### src/rtl/time_disp_scan.sv
// rtl/time_disp_scan.sv - six-digit multiplexed 7-segment scanner for BCD hh:mm:ss
// Inputs are snapshotted once per frame; one field can blink for time-set mode.
module time_disp_scan #(
  parameter int SCAN_DIV     = 50000,
  parameter int BLINK_FRAMES = 64
) (
  input  logic       clk,
  input  logic       rst,
  input  logic [7:0] hour,
  input  logic [7:0] min,
  input  logic [7:0] sec,
  input  logic [1:0] blink_sel,
  input  logic       dp_en,
  output logic [5:0] an,
  output logic [6:0] seg,
  output logic       dp,
  output logic       frame_done
);

  localparam int DW = (SCAN_DIV > 1) ? $clog2(SCAN_DIV) : 1;
  localparam int BW = (BLINK_FRAMES > 1) ? $clog2(BLINK_FRAMES) : 1;

  logic [DW-1:0] div;
  logic [2:0]    idx;
  logic          started;
  logic          wrap_d;
  logic [7:0]    hour_s, min_s, sec_s;
  logic [BW-1:0] blink_cnt;
  logic          phase;
  logic [1:0]    sel_q;

  logic          terminal;
  logic          wrap;
  logic          sel_change;
  logic          blank;
  logic [7:0]    hour_src, min_src, sec_src;
  logic [3:0]    digit;
  logic [6:0]    seg_next;

  function automatic logic [6:0] decode(input logic [3:0] d);
    case (d)
      4'd0:    decode = 7'b1000000;
      4'd1:    decode = 7'b1111001;
      4'd2:    decode = 7'b0100100;
      4'd3:    decode = 7'b0110000;
      4'd4:    decode = 7'b0011001;
      4'd5:    decode = 7'b0010010;
      4'd6:    decode = 7'b0000010;
      4'd7:    decode = 7'b1111000;
      4'd8:    decode = 7'b0000000;
      4'd9:    decode = 7'b0010000;
      default: decode = 7'b1111111;
    endcase
  endfunction

  assign terminal   = (div == DW'(SCAN_DIV - 1));
  assign wrap       = started && terminal && (idx == 3'd5);
  assign sel_change = (blink_sel != sel_q);

  // On the very first edge after reset the snapshot is still loading, so the
  // first idx0 output is taken straight from the inputs being captured.
  always_comb begin
    hour_src = started ? hour_s : hour;
    min_src  = started ? min_s  : min;
    sec_src  = started ? sec_s  : sec;
    case (idx)
      3'd0:    digit = sec_src[3:0];
      3'd1:    digit = sec_src[7:4];
      3'd2:    digit = min_src[3:0];
      3'd3:    digit = min_src[7:4];
      3'd4:    digit = hour_src[3:0];
      3'd5:    digit = hour_src[7:4];
      default: digit = 4'hF;
    endcase
    seg_next = decode(digit);
    // Field index idx[2:1]: 0 sec, 1 min, 2 hour; blink_sel 11/10/01 maps to 0/1/2.
    blank = phase && !sel_change && (blink_sel != 2'b00) &&
            ((2'd3 - blink_sel) == idx[2:1]);
  end

  always_ff @(posedge clk or posedge rst) begin
    if (rst) begin
      div        <= '0;
      idx        <= 3'd0;
      started    <= 1'b0;
      wrap_d     <= 1'b0;
      hour_s     <= 8'h00;
      min_s      <= 8'h00;
      sec_s      <= 8'h00;
      blink_cnt  <= '0;
      phase      <= 1'b0;
      sel_q      <= 2'b00;
      an         <= 6'b111111;
      seg        <= 7'b1111111;
      dp         <= 1'b1;
      frame_done <= 1'b0;
    end else begin
      started    <= 1'b1;
      sel_q      <= blink_sel;
      wrap_d     <= wrap;
      frame_done <= wrap_d;

      if (!started || wrap) begin
        hour_s <= hour;
        min_s  <= min;
        sec_s  <= sec;
      end

      if (terminal) begin
        div <= '0;
        idx <= (idx == 3'd5) ? 3'd0 : idx + 3'd1;
      end else begin
        div <= div + DW'(1);
      end

      if (sel_change) begin
        blink_cnt <= '0;
        phase     <= 1'b0;
      end else if (wrap) begin
        if (blink_cnt == BW'(BLINK_FRAMES - 1)) begin
          blink_cnt <= '0;
          phase     <= ~phase;
        end else begin
          blink_cnt <= blink_cnt + BW'(1);
        end
      end

      if (blank) begin
        an  <= 6'b111111;
        seg <= 7'b1111111;
        dp  <= 1'b1;
      end else begin
        an  <= ~(6'b000001 << idx);
        seg <= seg_next;
        dp  <= ~(dp_en && ((idx == 3'd2) || (idx == 3'd4)));
      end
    end
  end

endmodule

### config.mk
export PLATFORM = ihp-sg13g2
export DESIGN_NAME = time_disp_scan
export DESIGN_NICKNAME = d
export VERILOG_FILES = /design/src/rtl/time_disp_scan.sv
export SDC_FILE = /design/constraint.sdc
export NUM_CORES = 1
export LEC_CHECK = 0
export BUFFER_PORTS_ARGS = -buffer_cell sg13g2_buf_2
export CAP_MARGIN = 20
export CORE_MARGIN = 18
export CORE_UTILIZATION = 40
export DETAILED_ROUTE_END_ITERATION = 8
export MAX_ROUTING_LAYER = Metal4
export PLACE_DENSITY = 0.68
export SETUP_SLACK_MARGIN = 0.1
export SLEW_MARGIN = 20
export SYNTH_ARGS = -nofsm -noshare
export SYNTH_HDL_FRONTEND = slang
export SYNTH_SLANG_ARGS = --single-unit
### constraint.sdc
create_clock -name clk -period 4.44 [get_ports clk]
set_input_delay 0.444 -clock clk [delete_from_list [all_inputs] [get_ports clk]]
set_output_delay 0.444 -clock clk [all_outputs]
set_load 0.01 [all_outputs]
==> flow_summary_export.csv, run 1 <==
group,metric,value,unit
route,dr.pass1.iters,4,
sta,tns,0,ns
floorplanning,die-area,25840,um2
setup_path,arrival,2.04,ns
sta,setup_ws,2.610,ns
yosys,seq_area_frac_synth,54.30,%
floorplanning,io_pins,44,
yosys,syn_avg_cell_area,19.45,um2
yosys,syn_nets,349,
layout,layout.nets,421,
clocking,cts_buffers,17,
power_and_ir_drop,power,0.001414,W
sta,period_share,41.22,%
sta,rsz0062_at_grt,"no",
sta,slew_violations,0,
clocking,cts_resized,0,
status,violations,"max-fanout violations",
placement,gp_congestion,0.5945,
hold_path,worstHoldStart,"wrap_d",
floorplanning,dieWidth,160.8,um
layout,antenna_cells,0,
setup_path,reg2reg_to,"seg[5]",
layout,seqCellArea,3380,um2
floorplanning,dieHeight,160.8,um
setup_path,crit_path_end_kind,"flop",
sta,slew_headroom,90.48,%
clocking,cts_buffer_depth,2,
clocking,postCtsHoldBufs,0,
route,wl,10.16,mm
clocking,clkSlewWorstSetupHoldPaths,0.03,ns
job,drv_cap,0,
clocking,clock_sinks,69,
status,status,"complete, but fails checks",
setup_path,critical_path.most_common_cell,"buf_1",
route,vias,2448,
power_and_ir_drop,ir_drop,0.004592,V
clocking,cts_root_buf,"buf_4",
clocking,clk_latency,0.33,ns
global_routing,grt_pass1_wl,16.26,mm
hold_path,min_path_type,"flop to flop",
layout,multi_input_area,2466,um2
power_and_ir_drop,power.leakage,538.4,nW
floorplanning,core_area,15040,um2
global_routing,grt_antenna_before_repair,0,
route,drc,0,
layout,drive_gt1_share,16.96,%
route,drt-initial-drc-count,109,
yosys,synth_seq_cells,69,
sta,hold_viol,0,
route,detail-route-antenna-nets,0,
route,wl_metal3,4.655,mm
yosys,yosysWarningCount,1,
floorplanning,initial_core_util,41.40,%
sta,fanout_violations,1,
setup_path,rrSetupSlack,2.61,ns
floorplanning,rows,32,
floorplanning,tap_cells,0,
clocking,cts_setup_buffers,0,
global_routing,grt_usage,7.803,%
sta,worst_pin_slew,0.2388,ns
setup_path,rr_worst_depth,10,
route,wl_metal4,332,um
setup_path,startpoint_type,"flop",
setup_path,crit_chain,"buf_1 > buf_1 > buf_1 > mux2_1 > a21oi_1 > a22oi_1 > nand2b_1 > nand2_1 > mux2_1 > and3_1",
sta,min_period,1.830,ns
global_routing,first_global_vias,2633,
sta,holdWs,0.1928,ns
route,post_drt_wl_per_cell,25.34,um
sta,fmax,546.4,MHz
setup_path,critPathRequiredTime,4.65,ns
setup_path,crit_type,"flop to flop",
clocking,cts_tree,"built",
power_and_ir_drop,pwr_density_cell,201.0,nW/um2
yosys,synth_top_flop_cell,"dfrbpq_1",
global_routing,grt_max_degree,17,
sta,final-setup-viol-count,0,
yosys,synth_cell_types,34,
setup_path,r2r_start,"idx[0]",
layout,n_fill_cell,879,
route,avgViaCountPerCell,6.105,
setup_path,crit_path_start,"idx[0]",
global_routing,gr-total-overflow,0,
yosys,synth_cells,320,
setup_path,crit_path_top_delay_cell,"dfrbpq_1",
clocking,h-tree-depth,4,
sta,fin_skew,0.005791,ns
layout,syn_to_final_growth,13.03,%
placement,portBuffers,43,
yosys,syn_area,6225,um2
route,metal2_length,5.175,mm
placement,dp_slack,2.636,ns
placement,hpwl,7.727,mm
setup_path,critPathMaxFanout,8,
setup_path,crit_path_end,"seg[5]",
setup_path,max_stage_delay,0.24,ns
## flip-flops by register name, summed over array words and instances, names as in the netlist, 2 cells and up
signal,cells
min_s,8
sel_q,2
an,6
div,16
hour_s,8
blink_cnt,6
seg,7
sec_s,8
idx,3
## metrics by stage
| stage | area [um2] | util [%] | std cells |
|---|---|---|---|
| after floorplan | 6225 | - | 320 |
| after global placement | 6584 | 43.79 | 373 |
| after detailed placement | 6584 | 43.79 | 373 |
| after CTS | 7036 | 46.79 | 401 |
| after global routing | 7036 | 46.79 | 401 |
| final | 7036 | 46.79 | 401 |
## power breakdown
| part | switching (W) | internal (W) |
|---|---|---|
| logic | 0.0000426 | 0.0000434 |
| registers | 0.00000930 | 0.000866 |
| clock network | 0.000174 | 0.000278 |
| total | 0.000226 | 0.00119 |
## how the worst min path moves through the flow
stage	end	slack, ns	cells after the start
finish	frame_done	0.19	0
global placement	frame_done	0.19	0
floorplan	frame_done	0.18	0
global route	sel_q[0]	0.19	1
detailed placement	frame_done	0.18	0
CTS	frame_done	0.19	0
## layer usage
metal	track usage [%]	up-vias	part of all wire, %
Metal1	-	1295	-
Metal2	13.73	1110	51
Metal3	9.181	43	46
Metal4	0.07050	0	3.3
Metal5	-	-	0
## worst max-delay path, delay by kind of cell (launching register included)
family / cells / cell delay (ns)
AND/OR/NAND/NOR: 3 / 0.44
AO/OA/AOI/OAI: 2 / 0.19
flip-flops: 1 / 0.24
buffers and inverters: 3 / 0.53
multiplexers: 2 / 0.32
## kinds of logic (layout without fill, tap and decap cells)
kind of cell    Yosys count  after routing  share of synthesized area [%]
flops                    69             69                          54.30
buf+inv                  43            124                          5.975
simple gates             99             99                          14.57
mux                      41             41                          11.95
other cells               1              1                         0.1166
compound gates           41             41                          7.019
xor+xnor                 26             26                          6.063
## layout make-up
class,count,area share [%]
sequential,69,48.04
tie,1,0.1031
clock inverter,11,0.8510
multi-input combinational,207,35.04
inverter,25,1.960
clock buffer,17,5.570
timing repair buffer,71,8.432
## Yosys cell counts, types with 5 or more instances
master	n	area (um2)
a21o_1	7	88.91
nand4_1	5	54.43
nor2_1	21	152.4
inv_1	24	130.6
xnor2_1	17	246.8
dfrbpq_1	69	3380
xor2_1	9	130.6
nand2_1	16	116.1
and2_1	7	63.50
nand3_1	8	72.58
nor3_1	8	72.58
mux2_1	41	743.9
a21oi_1	12	108.9
buf_4	5	72.58
a22oi_1	10	108.5
buf_2	10	90.72
o21ai_1	8	72.58
nor2b_1	9	81.65
nand2b_1	6	54.43
## cell usage in the layout, fill, tap and decap left out, drive strengths merged, types with 5 or more instances in the layout
master | synthesis | layout
o21ai | 8 | 8
xor2 | 9 | 9
mux2 | 41 | 41
and2 | 8 | 8
nand3 | 8 | 8
xnor2 | 17 | 17
a22oi | 10 | 10
inv | 25 | 36
a21oi | 12 | 12
nor2 | 23 | 23
a21o | 7 | 7
nand2 | 17 | 17
nand2b | 6 | 6
nor3 | 9 | 9
buf | 18 | 88
nand4 | 5 | 5
nor2b | 10 | 10
dfrbpq | 69 | 69
Note: power is estimated with default switching activity, not from simulation.
==> run 2, diff against run 1 <==
==> constraint.sdc (replaced) <==
create_clock -name clk -period 1.72 [get_ports clk]
set_input_delay 0.172 -clock clk [delete_from_list [all_inputs] [get_ports clk]]
set_output_delay 0.172 -clock clk [all_outputs]
set_load 0.01 [all_outputs]
==> run 2 against run 1 <==
Sequential power increased to 2.6 times the previous value. Largest cell class unchanged. The flow still finishes with violations (max-fanout violations). Total power increased to 2.6 times the previous value. Utilization increased by 0.94 points.
==> flow_summary_export.csv, run 2 (synthesized netlist as in run 1, its figures left out) <==
group,metric,value,unit
status,status,"complete, but fails checks",
status,violations,"max-fanout violations",
clocking,cts_root_buf,"buf_4",
setup_path,startpoint_type,"flop",
clocking,cts_buffer_depth,2,
power_and_ir_drop,pwr_density_cell,511.5,nW/um2
sta,min_period,1.521,ns
route,vias,2493,
placement,gp_congestion,0.6081,
route,dr.pass1.iters,4,
setup_path,crit_type,"flop to flop",
global_routing,grt_pass1_wl,16.69,mm
setup_path,max_stage_delay,0.24,ns
sta,fin_skew,0.009160,ns
floorplanning,initial_core_util,41.40,%
floorplanning,dieWidth,160.8,um
setup_path,crit_path_end_kind,"flop",
clocking,cts_buffers,17,
sta,hold_viol,0,
global_routing,grt_usage,7.931,%
clocking,clk_latency,0.34,ns
floorplanning,dieHeight,160.8,um
layout,antenna_cells,0,
power_and_ir_drop,power.leakage,526.8,nW
setup_path,critPathMaxFanout,8,
route,wl_metal3,4.485,mm
route,wl_metal4,252,um
layout,n_fill_cell,893,
layout,syn_to_final_growth,15.30,%
floorplanning,core_area,15040,um2
clocking,clkSlewWorstSetupHoldPaths,0.04,ns
layout,multi_input_area,2466,um2
sta,period_share,88.43,%
placement,placedCellCount,379,
floorplanning,tap_cells,0,
setup_path,crit_chain,"buf_1 > buf_2 > mux2_1 > a21oi_1 > a22oi_1 > nand2b_1 > nand2_1 > mux2_1 > and3_1",
layout,fin_cells,415,
route,metal2_length,5.648,mm
layout,seqCellArea,3384,um2
route,wl,10.39,mm
route,drt-initial-drc-count,116,
sta,tns,0,ns
sta,holdWs,0.02245,ns
sta,fanout_violations,1,
placement,portBuffers,43,
route,drc,0,
global_routing,grt_max_degree,17,
sta,slew_violations,0,
layout,layout.nets,435,
power_and_ir_drop,power,0.003671,W
setup_path,critPathRequiredTime,1.93,ns
global_routing,gr-total-overflow,0,
clocking,h-tree-depth,4,
job,drv_cap,0,
floorplanning,io_pins,44,
layout,largest_reg_flops,16,
setup_path,arrival,1.73,ns
setup_path,critical_path.most_common_cell,"mux2_1",
placement,dpl-instance-area,6635,um2
layout,largest-register,"div",
sta,worst_pin_slew,0.2231,ns
clocking,clock_sinks,69,
route,post_drt_wl_per_cell,25.03,um
route,detail-route-antenna-nets,0,
sta,fmax,657.4,MHz
layout,layout_commonest_cell,"dfrbpq_1",
route,avgViaCountPerCell,6.007,
setup_path,crit_path_top_delay_cell,"dfrbpq_2",
global_routing,first_global_vias,2706,
floorplanning,rows,32,
global_routing,grt_antenna_before_repair,0,
floorplanning,die-area,25840,um2
layout,drive_gt1_share,19.28,%
placement,hpwl,7.851,mm
hold_path,min_path_type,"primary input to flop",
power_and_ir_drop,ir_drop,0.005950,V
layout,final_cell_mix,"dfrbpq_1 (67), buf_2 (53), mux2_1 (41), inv_1 (35), buf_1 (30)",
clocking,cts_tree,"built",
layout,finalInstanceArea,7178,um2
sta,final-setup-viol-count,0,
sta,slew_headroom,91.10,%
sta,rsz0062_at_grt,"yes",
[run 2: final cells by class]
| class | instances | share of cell area (%) |
|---|---|---|
| multi-input combinational | 207 | 34.35 |
| sequential | 69 | 47.14 |
| inverter | 25 | 1.921 |
| timing repair buffer | 85 | 10.19 |
| clock inverter | 11 | 0.8342 |
| clock buffer | 17 | 5.460 |
| tie | 1 | 0.1011 |
[run 2: final timing paths]
| kind | start | depth (start not counted) | endpoint | slack [ns] |
|---|---|---|---|---|
| max | idx[1] | 9 | seg[5] | 0.20 |
| min reg2reg | wrap_d | 0 | frame_done | 0.19 |
| max in group asynchronous | rst | 4 | sec_s[4] | 1.08 |
| min | dp_en | 3 | dp | 0.02 |
| max reg2reg | idx[1] | 9 | seg[5] | 0.20 |
| min in group asynchronous | rst | 2 | blink_cnt[3] | 0.15 |
[run 2: critical path: cells and delay by family (launching register included)]
| family | cells | cell delay, ns |
|---|---|---|
| AOI/OAI and AO/OA | 2 | 0.15 |
| buffers and inverters | 2 | 0.29 |
| DFF | 1 | 0.24 |
| muxes | 2 | 0.30 |
| and+or+nand+nor | 3 | 0.42 |
[run 2: power breakdown]
| group | switching [W] | internal (W) |
|---|---|---|
| sequential | 0.0000252 | 0.00224 |
| combinational | 0.000113 | 0.000122 |
| clock | 0.000455 | 0.000720 |
[run 2: timing repair]
| item | CTS | global route |
|---|---|---|
| setup buffers | 0 | 6 |
| resized for setup | 0 | 7 |
| endpoints found under the hold margin | 2 | 0 |
| hold buffers | 2 | 0 |
| endpoints found under the setup margin | 0 | 7 |
[run 2: layer usage]
layer | track usage (%) | share of wire (%) | vias up
Metal4 | 0.2644 | 2.4 | 0
Metal5 | - | 0 | -
Metal1 | - | - | 1319
Metal2 | 14.33 | 54 | 1132
Metal3 | 8.899 | 43 | 42
[run 2: per-stage QoR]
step	utilization, %	setup WS (ns)
final	47.73	0.1989
after global placement	44.12	0.2225
after detailed placement	44.12	0.1267
after floorplan	-	0.1358
after global routing	47.73	0.09862
after CTS	47.35	0.1036
==> run 3, diff against run 2 <==
--- a/config.mk
+++ b/config.mk
@@ -8,12 +8,13 @@
 export BUFFER_PORTS_ARGS = -buffer_cell sg13g2_buf_2
 export CAP_MARGIN = 20
 export CORE_MARGIN = 18
-export CORE_UTILIZATION = 40
+export CORE_UTILIZATION = 35
 export DETAILED_ROUTE_END_ITERATION = 8
 export MAX_ROUTING_LAYER = Metal4
-export PLACE_DENSITY = 0.68
+export PLACE_DENSITY = 0.61
 export SETUP_SLACK_MARGIN = 0.1
 export SLEW_MARGIN = 20
 export SYNTH_ARGS = -nofsm -noshare
 export SYNTH_HDL_FRONTEND = slang
 export SYNTH_SLANG_ARGS = --single-unit
+export TNS_END_PERCENT = 100
==> run 3 against run 2 <==
The run still ends with max-fanout violations unresolved. Combinational power about the same. Design area is 0.13% lower. Hold slack better by 0.0065 ns. Critical endpoint is now seg[6]. Total power is 0.38% lower. Final cell count down 0.72%. Clock skew down 0.0026 ns. First-iteration DRC count is 13% higher.
==> flow_summary_export.csv, run 3 (synthesized netlist as in run 1, its figures left out) <==
group,metric,value,unit
route,wl,10.21,mm
power_and_ir_drop,pwr_density_cell,510.2,nW/um2
sta,setup_ws,0.1895,ns
power_and_ir_drop,pwr-share-clk,31.9,%
floorplanning,io_pins,44,
clocking,cts_tree,"built",
hold_path,min_path_type,"primary input to flop",
sta,slew_violations,0,
layout,largest_reg_flops,16,
clocking,cts_buffer_depth,2,
sta,tns,0,ns
power_and_ir_drop,power.switching,0.0005821,W
sta,fmax,653.4,MHz
layout,fin_util,40.75,%
placement,portBuffers,43,
clocking,clkSlewWorstSetupHoldPaths,0.03,ns
layout,seqCellArea,3382,um2
route,drc,0,
power_and_ir_drop,power.leakage,689.1,nW
setup_path,crit_path_end,"seg[6]",
sta,worst_pin_slew,0.2338,ns
placement,gp_congestion,0.5856,
clocking,clock_sinks,69,
power_and_ir_drop,p_int,0.003075,W
layout,largest-register,"div",
power_and_ir_drop,comb_power_share,6.4,%
global_routing,gr-total-overflow,0,
sta,fin_skew,0.006562,ns
setup_path,r2r_start,"idx[1]",
power_and_ir_drop,p_sw_share,15.92,%
floorplanning,die-area,28680,um2
sta,hold_viol,0,
setup_path,crit_path_end_kind,"flop",
route,dr.pass1.iters,4,
route,avgViaCountPerCell,6.053,
floorplanning,tap_cells,0,
setup_path,startpoint_type,"flop",
placement,dp_slack,0.09374,ns
route,drt-initial-drc-count,131,
floorplanning,dieHeight,169.4,um
route,post_drt_wl_per_cell,24.79,um
setup_path,reg2reg_to,"seg[6]",
floorplanning,initial_core_util,35.39,%
global_routing,grt_antenna_before_repair,0,
setup_path,crit_path_start,"idx[1]",
power_and_ir_drop,ir_drop,0.005239,V
setup_path,rr_worst_depth,9,
layout,layout_commonest_cell,"dfrbpq_1",
sta,min_period,1.531,ns
floorplanning,core_area,17590,um2
layout,final_cell_mix,"dfrbpq_1 (68), buf_2 (54), mux2_1 (41), inv_1 (35), buf_1 (25)",
route,detail-route-antenna-nets,0,
job,drv_cap,0,
status,status,"complete, but fails checks",
setup_path,critPathMaxFanout,7,
layout,n_fill_cell,1087,
setup_path,crit_type,"flop to flop",
sta,final-setup-viol-count,0,
setup_path,arrival,1.73,ns
clocking,clk_latency,0.33,ns
global_routing,grt_max_degree,17,
floorplanning,dieWidth,169.4,um
layout,multi_input_area,2471,um2
global_routing,first_global_vias,2707,
clocking,cts_root_buf,"buf_4",
sta,slew_headroom,90.68,%
global_routing,grt_usage,7.061,%
status,violations,"max-fanout violations",
layout,layout.nets,432,
sta,rsz0062_at_grt,"no",
power_and_ir_drop,p_seq_share,61.8,%
setup_path,critPathRequiredTime,1.92,ns
placement,hpwl,7.976,mm
floorplanning,rows,35,
clocking,h-tree-depth,4,
sta,period_share,88.99,%
layout,drive_gt1_share,20.15,%
layout,antenna_cells,0,
sta,fanout_violations,1,
layout,syn_to_final_growth,15.16,%
clocking,cts_buffers,17,
setup_path,rrSetupSlack,0.19,ns
route,vias,2494,
global_routing,grt_pass1_wl,16.53,mm
[run 3: worst min path at each step]
stage	startpoint	to	slack [ns]	cells past startpoint
2_1_floorplan	wrap_d	frame_done	0.18	0
3_3_place_gp	wrap_d	frame_done	0.18	0
3_5_place_dp	wrap_d	frame_done	0.18	0
4_1_cts	dp_en	dp	0.02	3
5_1_grt	min[1]	min_s[1]	0.001	2
6_report	dp_en	dp	0.03	3
[run 3: repair_timing]
| item | 4_1_cts | 5_1_grt |
|---|---|---|
| endpoints found under the setup margin | 2 | 8 |
| setup buffers | 0 | 3 |
| hold buffers | 2 | 0 |
| pin swaps | 0 | 1 |
| endpoints found under the hold margin | 2 | 0 |
| gates resized for setup | 1 | 6 |
[run 3: power by group through the flow]
| stage | clock network [W] | logic, W | registers, W |
|---|---|---|---|
| CTS | 0.00119 | 0.000232 | 0.00226 |
| global route | 0.00126 | 0.000258 | 0.00226 |
| floorplan | 0 | 0.000150 | 0.00227 |
| global placement | 0 | 0.000224 | 0.00228 |
| finish | 0.00117 | 0.000233 | 0.00226 |
| detailed placement | 0 | 0.000227 | 0.00228 |
[run 3: area by class of cell]
type                       instances  share of cell area [%]
clock buffer                      17                   5.467
tie                                1                  0.1012
timing repair buffer              82                   10.02
sequential                        69                   47.18
inverter                          25                   1.924
clock inverter                    11                  0.8352
multi-input combinational        207                   34.47
[run 3: routing by layer]
layer / routed length [um] / GRT usage [%]
Metal2: 5339 / 12.33
Metal3: 4699 / 8.430
Metal4: 174 / 0
Metal5: 0 / -
[run 3: critical path: stages (launching register included)]
cell      delay [ns]
dfrbpq_1        0.26
buf_1           0.14
buf_2           0.13
nand3b_1        0.10
a21o_1          0.12
a22oi_1         0.08
nand2b_1        0.16
nand2_1         0.12
a221oi_1        0.22
a21oi_1         0.07
[run 3: stage by stage]
| stage | hold WS (ns) | instance area, um2 | total power [W] | cells |
|---|---|---|---|---|
| 2_1_floorplan | 0.1836 | 6225 | 0.002424 | 320 |
| 3_3_place_gp | 0.1848 | 6646 | 0.002504 | 379 |
| 3_5_place_dp | 0.1842 | 6646 | 0.002508 | 379 |
| 4_1_cts | 0.01828 | 7132 | 0.003683 | 409 |
| 5_1_grt | 0.001122 | 7169 | 0.003781 | 412 |
| 6_report | 0.02892 | 7169 | 0.003657 | 412 |
